$ cat config.mk
export PLATFORM = ihp-sg13g2
export DESIGN_NAME = apb_master_arbiter
export DESIGN_NICKNAME = d
export VERILOG_FILES = /design/src/rtl/apb_master_arbiter.sv
export SDC_FILE = /design/constraint.sdc
export NUM_CORES = 1
export LEC_CHECK = 0
export ABC_AREA = 1
export BUFFER_PORTS_ARGS = -buffer_cell sg13g2_buf_2
export CAP_MARGIN = 5
export CORE_MARGIN = 25
export CORE_UTILIZATION = 40
export DETAILED_ROUTE_END_ITERATION = 12
export PLACE_DENSITY_LB_ADDON = 0.05
export SLEW_MARGIN = 20
export SYNTH_ARGS = -nofsm -noshare
export SYNTH_HDL_FRONTEND = slang
export SYNTH_SLANG_ARGS = --single-unit
$ cat constraint.sdc
create_clock -name pclk -period 1.8 [get_ports pclk]
set_clock_uncertainty 0.05 [all_clocks]
set_input_delay 0.54 -clock pclk [delete_from_list [all_inputs] [get_ports pclk]]
set_output_delay 0.54 -clock pclk [all_outputs]
set_load 0.01 [all_outputs]
$ cat src/rtl/apb_master_arbiter.sv
// Two-requester round-robin APB master with a pready timeout.
// state  | meaning
// IDLE   | bus free, arbitrating req_valid
// SETUP  | psel=1, penable=0, address phase
// ACCESS | psel=1, penable=1, waiting for pready or timeout
module apb_master_arbiter #(
  parameter int ADDR_W         = 16,
  parameter int DATA_W         = 16,
  parameter int TIMEOUT_CYCLES = 16,
  parameter int CNT_W          = 8
) (
  input  logic                  pclk,
  input  logic                  preset,
  input  logic [1:0]            req_valid,
  input  logic [1:0]            req_write,
  input  logic [2*ADDR_W-1:0]   req_addr,
  input  logic [2*DATA_W-1:0]   req_wdata,
  output logic [1:0]            req_ready,
  output logic [1:0]            rsp_valid,
  output logic [DATA_W-1:0]     rsp_rdata,
  output logic                  rsp_err,
  output logic                  psel,
  output logic                  penable,
  output logic                  pwrite,
  output logic [ADDR_W-1:0]     paddr,
  output logic [DATA_W-1:0]     pwdata,
  input  logic [DATA_W-1:0]     prdata,
  input  logic                  pready,
  input  logic                  pslverr
);

  typedef enum logic [1:0] {IDLE, SETUP, ACCESS} state_e;

  localparam bit TMO_EN = (TIMEOUT_CYCLES != 0);
  localparam logic [CNT_W-1:0] CNT_LAST =
    CNT_W'((TIMEOUT_CYCLES > 0) ? TIMEOUT_CYCLES - 1 : 0);

  state_e             state_q;
  logic               last_grant_q;
  logic               owner_q;
  logic [CNT_W-1:0]   cnt_q;

  logic               win_d;
  logic               wr_d;
  logic [ADDR_W-1:0]  addr_d;
  logic [DATA_W-1:0]  wdata_d;
  logic               tmo_d;

  // On a tie the requester that did not win last time is chosen.
  always_comb begin
    win_d   = (req_valid == 2'b11) ? ~last_grant_q : req_valid[1];
    wr_d    = win_d ? req_write[1] : req_write[0];
    addr_d  = win_d ? req_addr[2*ADDR_W-1:ADDR_W] : req_addr[ADDR_W-1:0];
    wdata_d = '0;
    if (wr_d) wdata_d = win_d ? req_wdata[2*DATA_W-1:DATA_W] : req_wdata[DATA_W-1:0];
    tmo_d   = TMO_EN && (cnt_q == CNT_LAST);
  end

  always_ff @(posedge pclk) begin
    if (!preset) begin
      state_q      <= IDLE;
      last_grant_q <= 1'b1;
      owner_q      <= 1'b0;
      cnt_q        <= '0;
      req_ready    <= '0;
      rsp_valid    <= '0;
      rsp_rdata    <= '0;
      rsp_err      <= 1'b0;
      psel         <= 1'b0;
      penable      <= 1'b0;
      pwrite       <= 1'b0;
      paddr        <= '0;
      pwdata       <= '0;
    end else begin
      req_ready <= '0;
      rsp_valid <= '0;
      rsp_rdata <= '0;
      rsp_err   <= 1'b0;
      case (state_q)
        IDLE: begin
          if (|req_valid) begin
            owner_q   <= win_d;
            paddr     <= addr_d;
            pwrite    <= wr_d;
            pwdata    <= wdata_d;
            psel      <= 1'b1;
            penable   <= 1'b0;
            req_ready <= win_d ? 2'b10 : 2'b01;
            state_q   <= SETUP;
          end
        end
        SETUP: begin
          penable <= 1'b1;
          cnt_q   <= '0;
          state_q <= ACCESS;
        end
        ACCESS: begin
          // A timed-out transfer completes like a normal one but reports an error.
          if (pready || tmo_d) begin
            rsp_valid    <= owner_q ? 2'b10 : 2'b01;
            rsp_err      <= pready ? pslverr : 1'b1;
            rsp_rdata    <= (pready && !pwrite) ? prdata : '0;
            psel         <= 1'b0;
            penable      <= 1'b0;
            last_grant_q <= owner_q;
            state_q      <= IDLE;
          end else begin
            cnt_q <= cnt_q + CNT_W'(1);
          end
        end
        default: state_q <= IDLE;
      endcase
    end
  end

endmodule
==> results of run 1 <==
[cells in the final DEF (no fill, tap or decap), types with 4 or more instances in the layout]
cell type,netlist,layout
sg13g2_nand3_1,4,4
sg13g2_dfrbpq_1,68,68
sg13g2_a22oi_1,12,12
sg13g2_nor2b_1,16,16
sg13g2_buf_1,11,19
sg13g2_nand2b_1,4,4
sg13g2_nor3_1,20,20
sg13g2_nand2_2,5,5
sg13g2_a21oi_1,32,32
sg13g2_buf_2,2,147
sg13g2_inv_1,53,65
sg13g2_tiehi,1,68
sg13g2_nand2_1,35,35
sg13g2_nor2_1,15,15
sg13g2_buf_8,1,16
sg13g2_o21ai_1,40,40
[cell type report]
| cell class | instances | area, sq um |
|---|---|---|
| fillers | 756 | 5450 |
| multi-input cells | 191 | 1700 |
| repair buffers | 167 | 1490 |
| flip-flops and latches | 68 | 3330 |
| inverters | 55 | 307 |
| clock inverters | 12 | 65.3 |
| clock buffers | 17 | 392 |
| tie cells | 68 | 494 |
[layer usage]
layer	share of wire	up-vias	GRT usage
Metal5	0	-	0
Metal4	0.010	0	0.00128
Metal3	0.43	19	0.0999
Metal2	0.56	1118	0.164
Metal1	-	1540	-
[where the power goes]
group	switching (mW)	internal, mW
registers	0.0281	2.15
clock network	0.430	0.689
logic	0.180	0.142
[kinds of logic (layout without fill, tap and decap cells)]
group | count (synthesis) | count (layout) | share of synthesized area
compound gates | 87 | 87 | 0.150
buf+inv | 70 | 251 | 0.0807
flops | 68 | 68 | 0.608
other cells | 1 | 68 | 0.00132
simple gates | 104 | 104 | 0.160
[stage by stage]
step | instances | cell area, sq um | setup slack (ns) | total power [mW] | utilization
6_report | 578 | 7780 | 0.486 | 3.62 | 0.588
5_1_grt | 578 | 7780 | 0.312 | 3.76 | 0.588
4_1_cts | 578 | 7780 | 0.456 | 3.65 | 0.588
3_5_place_dp | 549 | 7320 | 0.151 | 2.52 | 0.553
3_3_place_gp | 548 | 7310 | 0.218 | 2.51 | 0.553
2_1_floorplan | 397 | 5970 | 0.445 | 2.35 | -
[sequential cells by signal, summed over array words and instances, names as in the netlist]
signal / count
rsp_rdata: 16
rsp_valid: 2
penable: 1
psel: 1
pwdata: 16
state_q: 2
pwrite: 1
owner_q: 1
cnt_q: 8
paddr: 16
req_ready: 2
rsp_err: 1
last_grant_q: 1
[path summary, 6_finish.rpt]
| kind | slack, ns | depth (start not counted) | end | start |
|---|---|---|---|---|
| worst max-delay path | 0.49 | 1 | pwrite | pwrite |
| worst min-delay path | 0.22 | 1 | rsp_valid[0] | owner_q |
| worst max register to register | 0.51 | 9 | cnt_q[6] | cnt_q[0] |
| worst min register to register | 0.22 | 1 | rsp_valid[0] | owner_q |
==> summary.txt, run 1 <==
Synthesis
  • Cell type contributing the most total cell area after synthesis: sg13g2_dfrbpq_1
  • Count of state elements after synthesis: 68
  • Number of warning messages in the yosys log: 1
  • Synth Cell Area: 0.00548 sq mm
  • Synthesized instance count: 330
  • Top cell type's share of synthesized area: 0.608
  • Commonest cells in the netlist: sg13g2_dfrbpq_1, sg13g2_inv_1, sg13g2_o21ai_1, sg13g2_nand2_1, sg13g2_a21oi_1
  • Most common cell in the synthesized netlist: sg13g2_dfrbpq_1
  • Count of cell types in the netlist: 24
  • Mean cell area of the mapped netlist: 16.6 sq um
  • Top area cells in the synthesized netlist: sg13g2_dfrbpq_1, sg13g2_o21ai_1, sg13g2_a21oi_1
  • Sequential area share after synthesis: 0.608
  • Primary FF master, synth: sg13g2_dfrbpq_1

CTS
  • Largest buffer count on any clock path: 2
  • Clock transition at the register clock pins on the worst setup and hold paths after CTS: 0.03 ns
  • Hold bufs inserted after CTS: 0
  • H-Tree Level Count: 4
  • Clock root cell: sg13g2_buf_4
  • CTS tree: done
  • Number of setup buffers added after CTS: 0
  • Number of buffers created by CTS: 17
  • Clock sink total: 68
  • Total of cells resized after clock tree synthesis: 0
  • Clock latency of the later-clocked register in the worst-skew pair: 0.33 ns

Routing
  • Routed length on Metal4: 136 microns
  • TritonRoute pass-1 iters: 4
  • Detailed-routing wirelength on Metal2: 7400 microns
  • Routed vias: 2677
  • Final routed wirelength across all metal layers: 13200 microns
  • Average via count per standard cell: 4.63
  • Starting DRC count in detailed routing: 97
  • Total DRC errors in the routed layout: 0
  • Metal3 routed wirelength: 5660 microns
  • Average wire per standard cell: 22.8 microns
  • DRT antenna net count: 0

Global route
  • Vias in the first global route: 2860
  • Antenna violations before repair: 0
  • Wire length of the first global-routing pass: 19700 microns
  • Congestion Overflow GR: 0
  • Largest net degree at the start of global routing: 17
  • Total track usage: 0.0645

Timing
  • Pins over their fanout limit: 1
  • Final count of negative-setup-slack endpoints: 0
  • Number of pins with negative max-slew slack in the final report: 0
  • Max Clock Freq: 761 MHz
  • Fraction of the cycle the final worst path needs: 0.730
  • Setup repair after global routing missed its margin: false
  • Worst hold slack: 0.218 ns
  • Slew Limit Headroom: 0.882
  • Sum of negative setup slack: 0 ns
  • Min Tclk post-route: 1.31 ns
  • Slew at the pin with the worst max-slew slack: 0.297 ns
  • Number of hold violations in the final report: 0

Worst hold path
  • Class of the most critical hold timing path: reg -> reg

Job
  • Max-cap violations: 0

Worst setup path
  • Ordered cell list for the critical path: buf_2
  • Critical path buffers and inverters: 1
  • Endpoint required time on the critical path: 1.21 ns
  • Crit path max-delay cell type: sg13g2_dfrbpq_1
  • Crit path max-delay family: flip-flops
  • Max stage delay on crit path: 0.26 ns
  • Max Fanout on Critical Path: 7
  • Arrival time reported for the critical path endpoint: 0.72 ns
  • Crit path launch type: flip-flop
  • Worst Setup End Kind: output port
  • Crit path kind: reg -> out

Floorplanning
  • Horizontal die dimension: 167 microns
  • Total number of tap cells: 0
  • Core area: 0.0132 sq mm
  • Chip Height: 167 microns
  • Count of standard-cell rows: 30
  • Effective utilization at floorplan: 0.415
  • Number of top-level pins: 144
  • Full die area: 0.0279 sq mm

Outcome
  • Violations in the final reports: max-fanout violations
  • Outcome: finished with violations

Placement
  • Placer Congestion: 0.566
  • Port bufs: 143
  • DPL Wire Length: 11100 microns

Power
  • Peak ir drop on the vdd network: 7.88 mV
  • Static Leak: 378 nW
  • Power Density: 465 mW/mm^2

Cells and area
  • Area Overhead vs Synth: 41.8%
  • Fraction of layout cells with a size suffix above 1: 0.306
  • Inserted Diodes: 0
  • Final layout net count: 656
(Power assumes the default switching activity.)
==> run 2, diff against run 1 <==
- ABC_AREA: 1 -> 0
- clock period: 1.8 -> 1.3 ns (I/O delays scaled with it)
==> run 2 against run 1 <==
Against the previous run: largest cell class unchanged; register-to-register slack lost 0.35 ns; design area grew 5.0%; hold slack lost 0.062 ns; global-route usage shrank 0.30 points; critical path depth grew 4; combinational power grew 56%; first-iteration DRC count shrank 3.1%; die area grew 3.9%; sequential power grew 37%; final cell count shrank 6.6%; via count shrank 7.1%; the run still ends with max-fanout violations unresolved; utilization shrank 0.51 points.
==> summary.txt, run 2 <==
Outcome
  • Outcome: finished with violations
  • Violations in the final reports: max-fanout violations

CTS
  • H-Tree Level Count: 4 (unchanged)
  • Hold bufs inserted after CTS: 0 (unchanged)
  • CTS tree: done
  • Number of setup buffers added after CTS: 0 (unchanged)
  • Clock root cell: sg13g2_buf_4
  • Clock sink total: 68 (unchanged)
  • Number of buffers created by CTS: 17 (unchanged)
  • Clock latency of the later-clocked register in the worst-skew pair: 0.33 ns (about the same)
  • Largest buffer count on any clock path: 2 (unchanged)
  • Total of cells resized after clock tree synthesis: 0 (unchanged)
  • Clock transition at the register clock pins on the worst setup and hold paths after CTS: 0.03 ns (about the same)

Global route
  • Congestion Overflow GR: 0 (unchanged)
  • Wire length of the first global-routing pass: 19300 microns (-2.4%)
  • Vias in the first global route: 2767 (-3.3%)
  • Antenna violations before repair: 0 (unchanged)
  • Total track usage: 0.0615 (-0.00298)
  • Largest net degree at the start of global routing: 17 (unchanged)

Routing
  • Starting DRC count in detailed routing: 94 (-3.1%)
  • TritonRoute pass-1 iters: 4 (unchanged)
  • Routed vias: 2488 (-7.1%)
  • Final routed wirelength across all metal layers: 13100 microns (-1.0%)
  • Average via count per standard cell: 4.61 (-0.52%)
  • DRT antenna net count: 0 (unchanged)
  • Total DRC errors in the routed layout: 0 (unchanged)
  • Average wire per standard cell: 24.2 microns (+5.9%)

Synthesis
  • Count of cell types in the netlist: 29 (+21%)
  • Number of warning messages in the yosys log: 1 (unchanged)
  • Top area cells in the synthesized netlist: sg13g2_dfrbpq_1, sg13g2_mux2_1, sg13g2_and2_1
  • Count of state elements after synthesis: 68 (unchanged)
  • Synth Cell Area: 0.00579 sq mm (+5.6%)
  • Mean cell area of the mapped netlist: 19.8 sq um (+19%)
  • Top cell type's share of synthesized area: 0.576 (-0.0320)
  • Synthesized instance count: 292 (-12%)
  • Commonest cells in the netlist: sg13g2_dfrbpq_1, sg13g2_and2_1, sg13g2_mux2_1, sg13g2_a21oi_1, sg13g2_nor2_1
  • Cell type contributing the most total cell area after synthesis: sg13g2_dfrbpq_1
  • Most common cell in the synthesized netlist: sg13g2_dfrbpq_1
  • Sequential area share after synthesis: 0.576 (-0.0320)
  • Primary FF master, synth: sg13g2_dfrbpq_1

Worst setup path
  • Worst-case reg-to-reg path depth: 5 (-4)
  • Destination of the worst register-to-register timing path: rsp_rdata[5]
  • Max Fanout on Critical Path: 8 (+1)
  • Crit path launch type: flip-flop
  • Reg2Reg Setup Slack: 0.16 ns (-0.35 ns)
  • Capture point of the critical path: rsp_rdata[5]
  • Endpoint required time on the critical path: 1.46 ns (+0.25 ns)
  • Worst Setup End Kind: flip-flop
  • Origin of the critical flop-to-flop path: state_q[1]
  • Arrival time reported for the critical path endpoint: 1.30 ns (+0.58 ns)
  • Crit path launch: state_q[1]
  • Crit path kind: reg -> reg

Timing
  • Number of pins with negative max-slew slack in the final report: 0 (unchanged)
  • Slew Limit Headroom: 0.888 (+0.00596)
  • Sum of negative setup slack: 0 ns (unchanged)
  • Number of hold violations in the final report: 0 (unchanged)
  • Setup repair after global routing missed its margin: false
  • Min Tclk post-route: 1.14 ns
  • Pins over their fanout limit: 1 (unchanged)
  • Fraction of the cycle the final worst path needs: 0.876
  • Slew at the pin with the worst max-slew slack: 0.282 ns (-0.0150 ns)
  • Final count of negative-setup-slack endpoints: 0 (unchanged)
  • Max Clock Freq: 878 MHz

Power
  • Peak ir drop on the vdd network: 7.05 mV (-10%)
  • Share of total power in combinational logic: 0.099 (+0.010)
  • Power Density: 618 mW/mm^2 (+33%)
  • Switching portion of total power: 0.171 (-0.00538)
  • Net switching power: 0.863 mW (+35%)
  • Clock share of power: 0.308 (-0.002)
  • Static Leak: 415 nW (+9.7%)
  • Sequential share of power: 0.593 (-0.009)
  • Internal power of the cells: 4.18 mW (+40%)
  • Post-layout total power: 5.04 mW (+39%)

Worst hold path
  • Worst Hold Launch: prdata[3]
  • Class of the most critical hold timing path: in -> reg
  • Hold Crit Depth: 2 (+1)

Cells and area
  • Fraction of layout cells with a size suffix above 1: 0.346 (+0.0401)
  • Commonest non-fill, non-tap cell in the layout: sg13g2_buf_2
  • Area taken by flip-flops and latches: 0.00333 sq mm (unchanged)
  • Filler Cells Inserted: 782 (+3.4%)
  • Leading cell types in the layout, fill and taps excluded: sg13g2_buf_2, sg13g2_dfrbpq_1, sg13g2_tiehi, sg13g2_and2_1, sg13g2_mux2_1
  • Registers with the most flip-flops: paddr (16), pwdata (16), rsp_rdata (16)
  • Area Overhead vs Synth: 41.0%
  • Final layout net count: 618 (-5.8%)
  • Inserted Diodes: 0 (unchanged)
  • Final design instance area without fill: 0.00816 sq mm (+5.0%)
  • Area of the multi-input gates: 0.00221 sq mm (+30%)

Job
  • Max-cap violations: 0 (unchanged)

Placement
  • Placer Congestion: 0.585 (+3.3%)
  • Post-place instance area: 0.00771 sq mm (+5.3%)
  • DPL Wire Length: 10900 microns (-2.1%)
  • Port bufs: 143 (unchanged)

Floorplanning
  • Count of standard-cell rows: 31 (+3.3%)
  • Number of top-level pins: 144 (unchanged)
  • Full die area: 0.0290 sq mm (+3.9%)
  • Core area: 0.0140 sq mm (+5.9%)
  • Effective utilization at floorplan: 0.413 (-0.00127)
  • Horizontal die dimension: 170 microns (+1.9%)
  • Chip Height: 170 microns (+1.9%)
  • Total number of tap cells: 0 (unchanged)
run 2: cell types whose count changed in the layout (fill, tap and decap cells not counted), sizes merged, moves of 16 or more:
cell / change
a21o: +16
o21ai: -35
inv: -46
and2: +36
mux2: +35
nor3: -18
nand2: -30
run 2: metrics by stage:
step                      instances   util  worst slack, ns  hold slack (ns)
final                           540  0.583            0.161            0.156
after detailed placement        511  0.550          -0.0296            0.211
after CTS                       540  0.583            0.144            0.141
after floorplan                 359      -            0.123            0.194
after global placement          511  0.550         -0.00333            0.210
after global routing            540  0.583           0.0528            0.120
run 2: logic make-up (layout without fill, tap and decap cells):
kind of cell | after synthesis | after routing | share of synthesized area
and+or+nand+nor | 112 | 112 | 0.175
DFF | 68 | 68 | 0.576
AOI/OAI and AO/OA | 50 | 50 | 0.0918
muxes | 35 | 35 | 0.110
buffers and inverters | 24 | 205 | 0.0417
xor gates and xnor gates | 2 | 2 | 0.00502
other | 1 | 68 | 0.00125
run 2: critical path: stages, from the launching register on:
cell and delay (ns):
sg13g2_dfrbpq_1 0.22, sg13g2_nor2b_2 0.17, sg13g2_nand2_2 0.08, sg13g2_nor3_2 0.24, sg13g2_buf_8 0.16, sg13g2_and2_1 0.10
run 2: layer usage:
| metal | global-route usage | routed length (microns) |
|---|---|---|
| Metal2 | 0.159 | 7440 |
| Metal3 | 0.0944 | 5560 |
| Metal4 | 0 | 61 |
| Metal5 | 0 | 0 |
run 2: how the worst min path moves through the flow:
stage / slack [ns] / to
after floorplan: 0.19 / rsp_valid[0]
after global placement: 0.21 / rsp_valid[0]
after detailed placement: 0.21 / rsp_valid[0]
after CTS: 0.14 / rsp_rdata[3]
after global routing: 0.12 / rsp_rdata[3]
final: 0.16 / rsp_rdata[3]
run 2: layout make-up:
cell class / instances / area share
inverter: 9 / 0.00600
clock buffer: 17 / 0.0480
sequential: 68 / 0.408
multi-input combinational: 199 / 0.271
timing repair buffer: 167 / 0.199
tie: 68 / 0.0605
clock inverter: 12 / 0.00800
run 2: power by group through the flow:
stage	Sequential [mW]	Clock [mW]	Combinational (mW)
3_5_place_dp	3.02	0	0.505
6_report	2.99	1.55	0.500
2_1_floorplan	3.03	0	0.255
3_3_place_gp	3.02	0	0.497
4_1_cts	2.99	1.60	0.507
5_1_grt	3.00	1.70	0.554
==> run 3, diff against run 2 <==
- ABC_AREA: 0 -> 1
- CTS_CLUSTER_SIZE: not set -> 6
- SETUP_SLACK_MARGIN: not set -> 0.3
==> run 3 against run 2 <==
Against the previous run: the run still ends with max-fanout violations unresolved; via count increased by 21%; highest routed layer unchanged; clock power hardly changed; setup slack better by 0.045 ns; count of clock-buffer cells in the layout stayed put.
==> summary.txt, run 3 (synthesis results as in run 1) <==
Worst setup path
  • Critical path buffers and inverters: 2 (+1)
  • Worst-case reg-to-reg path depth: 9 (+4)
  • Cell count along the critical path: 9 (+4)
  • Worst Setup End Kind: flip-flop
  • Ordered cell list for the critical path: nand2_2 -> nor3_2 -> buf_2 -> buf_8 -> nand4_1 -> nand2_1 -> nand2_2 -> nand3_1 -> nand2_1
  • Crit path launch type: flip-flop
  • Arrival time reported for the critical path endpoint: 1.26 ns (-0.04 ns)
  • Max Fanout on Critical Path: 3 (-5)
  • Crit path max-delay family: simple AND/OR/NAND/NOR gates
  • Max stage delay on crit path: 0.19 ns (-0.05 ns)
  • Crit path max-delay cell type: sg13g2_dfrbpq_2
  • Endpoint required time on the critical path: 1.47 ns (about the same)
  • Crit path kind: reg -> reg

CTS
  • Clock latency of the later-clocked register in the worst-skew pair: 0.33 ns (about the same)
  • Largest buffer count on any clock path: 2 (unchanged)
  • CTS tree: done
  • Clock root cell: sg13g2_buf_4
  • H-Tree Level Count: 4 (unchanged)
  • Clock transition at the register clock pins on the worst setup and hold paths after CTS: 0.03 ns (about the same)
  • Clock sink total: 68 (unchanged)
  • Number of buffers created by CTS: 17 (unchanged)

Timing
  • Min Tclk post-route: 1.09 ns (-0.0445 ns)
  • Sum of negative setup slack: 0 ns (unchanged)
  • Number of pins with negative max-slew slack in the final report: 0 (unchanged)
  • Max Clock Freq: 914 MHz (+4.1%)
  • Number of hold violations in the final report: 0 (unchanged)
  • Slew Limit Headroom: 0.910 (+0.0221)
  • Fraction of the cycle the final worst path needs: 0.842 (-0.0342)
  • Setup repair after global routing missed its margin: true
  • Slew at the pin with the worst max-slew slack: 0.226 ns (-0.0554 ns)
  • Final count of negative-setup-slack endpoints: 0 (unchanged)
  • Pins over their fanout limit: 1 (unchanged)

Floorplanning
  • Chip Height: 167 microns (-1.9%)
  • Horizontal die dimension: 167 microns (-1.9%)
  • Total number of tap cells: 0 (unchanged)
  • Effective utilization at floorplan: 0.415 (+0.00127)
  • Count of standard-cell rows: 30 (-3.2%)
  • Full die area: 0.0279 sq mm (-3.7%)
  • Core area: 0.0132 sq mm (-5.6%)
  • Number of top-level pins: 144 (unchanged)

Cells and area
  • Registers with the most flip-flops: paddr (16), pwdata (16), rsp_rdata (16)
  • Commonest non-fill, non-tap cell in the layout: sg13g2_buf_2
  • Leading cell types in the layout, fill and taps excluded: sg13g2_buf_2, sg13g2_tiehi, sg13g2_buf_1, sg13g2_inv_1, sg13g2_dfrbpq_1
  • Area Overhead vs Synth: 64.1%
  • Filler Cells Inserted: 710 (-9.2%)
  • Fraction of layout cells with a size suffix above 1: 0.390 (+0.0434)
  • Final layout net count: 735 (+19%)
  • Final design instance area without fill: 0.00900 sq mm (+10%)
  • Fraction of the core area covered by cells at the end of the flow: 0.680 (+0.0974)
  • Inserted Diodes: 0 (unchanged)

Worst hold path
  • Class of the most critical hold timing path: in -> reg
  • Hold Crit Depth: 3 (+1)

Outcome
  • Violations in the final reports: max-fanout violations
  • Outcome: finished with violations

Routing
  • Total DRC errors in the routed layout: 0 (unchanged)
  • Final routed wirelength across all metal layers: 14600 microns (+12%)
  • TritonRoute pass-1 iters: 6 (+2)
  • Starting DRC count in detailed routing: 160 (+70%)
  • Average via count per standard cell: 4.58 (-0.56%)
  • Average wire per standard cell: 22.2 microns (-8.3%)
  • Routed vias: 3010 (+21%)
  • DRT antenna net count: 0 (unchanged)

Placement
  • DPL Wire Length: 11200 microns (+2.8%)
  • Port bufs: 143 (unchanged)
  • Placer Congestion: 0.560 (-4.2%)
  • Post-place instance area: 0.00745 sq mm (-3.3%)

Global route
  • Congestion Overflow GR: 0 (unchanged)
  • Antenna violations before repair: 0 (unchanged)
  • Vias in the first global route: 3102 (+12%)
  • Total track usage: 0.0678 (+0.00626)
  • Wire length of the first global-routing pass: 20700 microns (+7.3%)
  • Largest net degree at the start of global routing: 17 (unchanged)

Job
  • Max-cap violations: 0 (unchanged)

Power
  • Peak ir drop on the vdd network: 8.94 mV (+27%)
  • Power Density: 582 mW/mm^2 (-5.8%)
  • Static Leak: 322 nW (-22%)
==> run 3: through the flow <==
step	hold WS, ns	setup WS [ns]	cells	power, mW
3_5_place_dp	0.214	-0.00526	560	3.51
3_3_place_gp	0.211	0.0196	560	3.50
5_1_grt	0.123	0.140	657	5.43
4_1_cts	0.139	0.219	638	5.18
2_1_floorplan	0.191	0.0963	397	3.26
6_report	0.150	0.206	657	5.23
==> run 3: metal layers <==
layer   wire (microns)  track usage  share of wire
Metal2            8350        0.178           0.57
Metal3            5920        0.101           0.41
Metal4             294      0.00159          0.020
Metal5               0            0              0
==> run 3: timing repair <==
item | CTS | global route
setup buffers | 49 | 19
endpoints found under the setup margin | 110 | 112
hold buffers | 0 | 0
gates resized for setup | 38 | 54
cloned | 0 | 0
pin swaps | 10 | 16
==> run 3: report_power, final <==
part           switching [mW]  internal [mW]  total [mW]
Combinational           0.302          0.348       0.650
Sequential             0.0394           2.98        3.02
Clock                   0.606          0.955        1.56
==> run 3: final timing paths <==
| check | start | end | slack [ns] |
|---|---|---|---|
| setup / recovery | cnt_q[0] | cnt_q[7] | 0.21 |
| hold / removal | prdata[8] | rsp_rdata[8] | 0.15 |
| setup reg to reg | cnt_q[0] | cnt_q[7] | 0.21 |
| hold reg to reg | owner_q | rsp_valid[0] | 0.22 |
==> run 3: layout make-up <==
cell class,instances,area (sq um),area share
flip-flops and latches,68,3360,0.374
repair buffers,246,2520,0.280
multi-input cells,191,1820,0.202
tie cells,68,494,0.0548
clock buffers,17,392,0.0436
inverters,55,341,0.0379
clock inverters,12,65.3,0.00726
==> run 3: tightest hold or removal path: stages <==
cell and delay (ns):
sg13g2_buf_2 0.06, sg13g2_inv_1 0.03, sg13g2_nor3_1 0.03
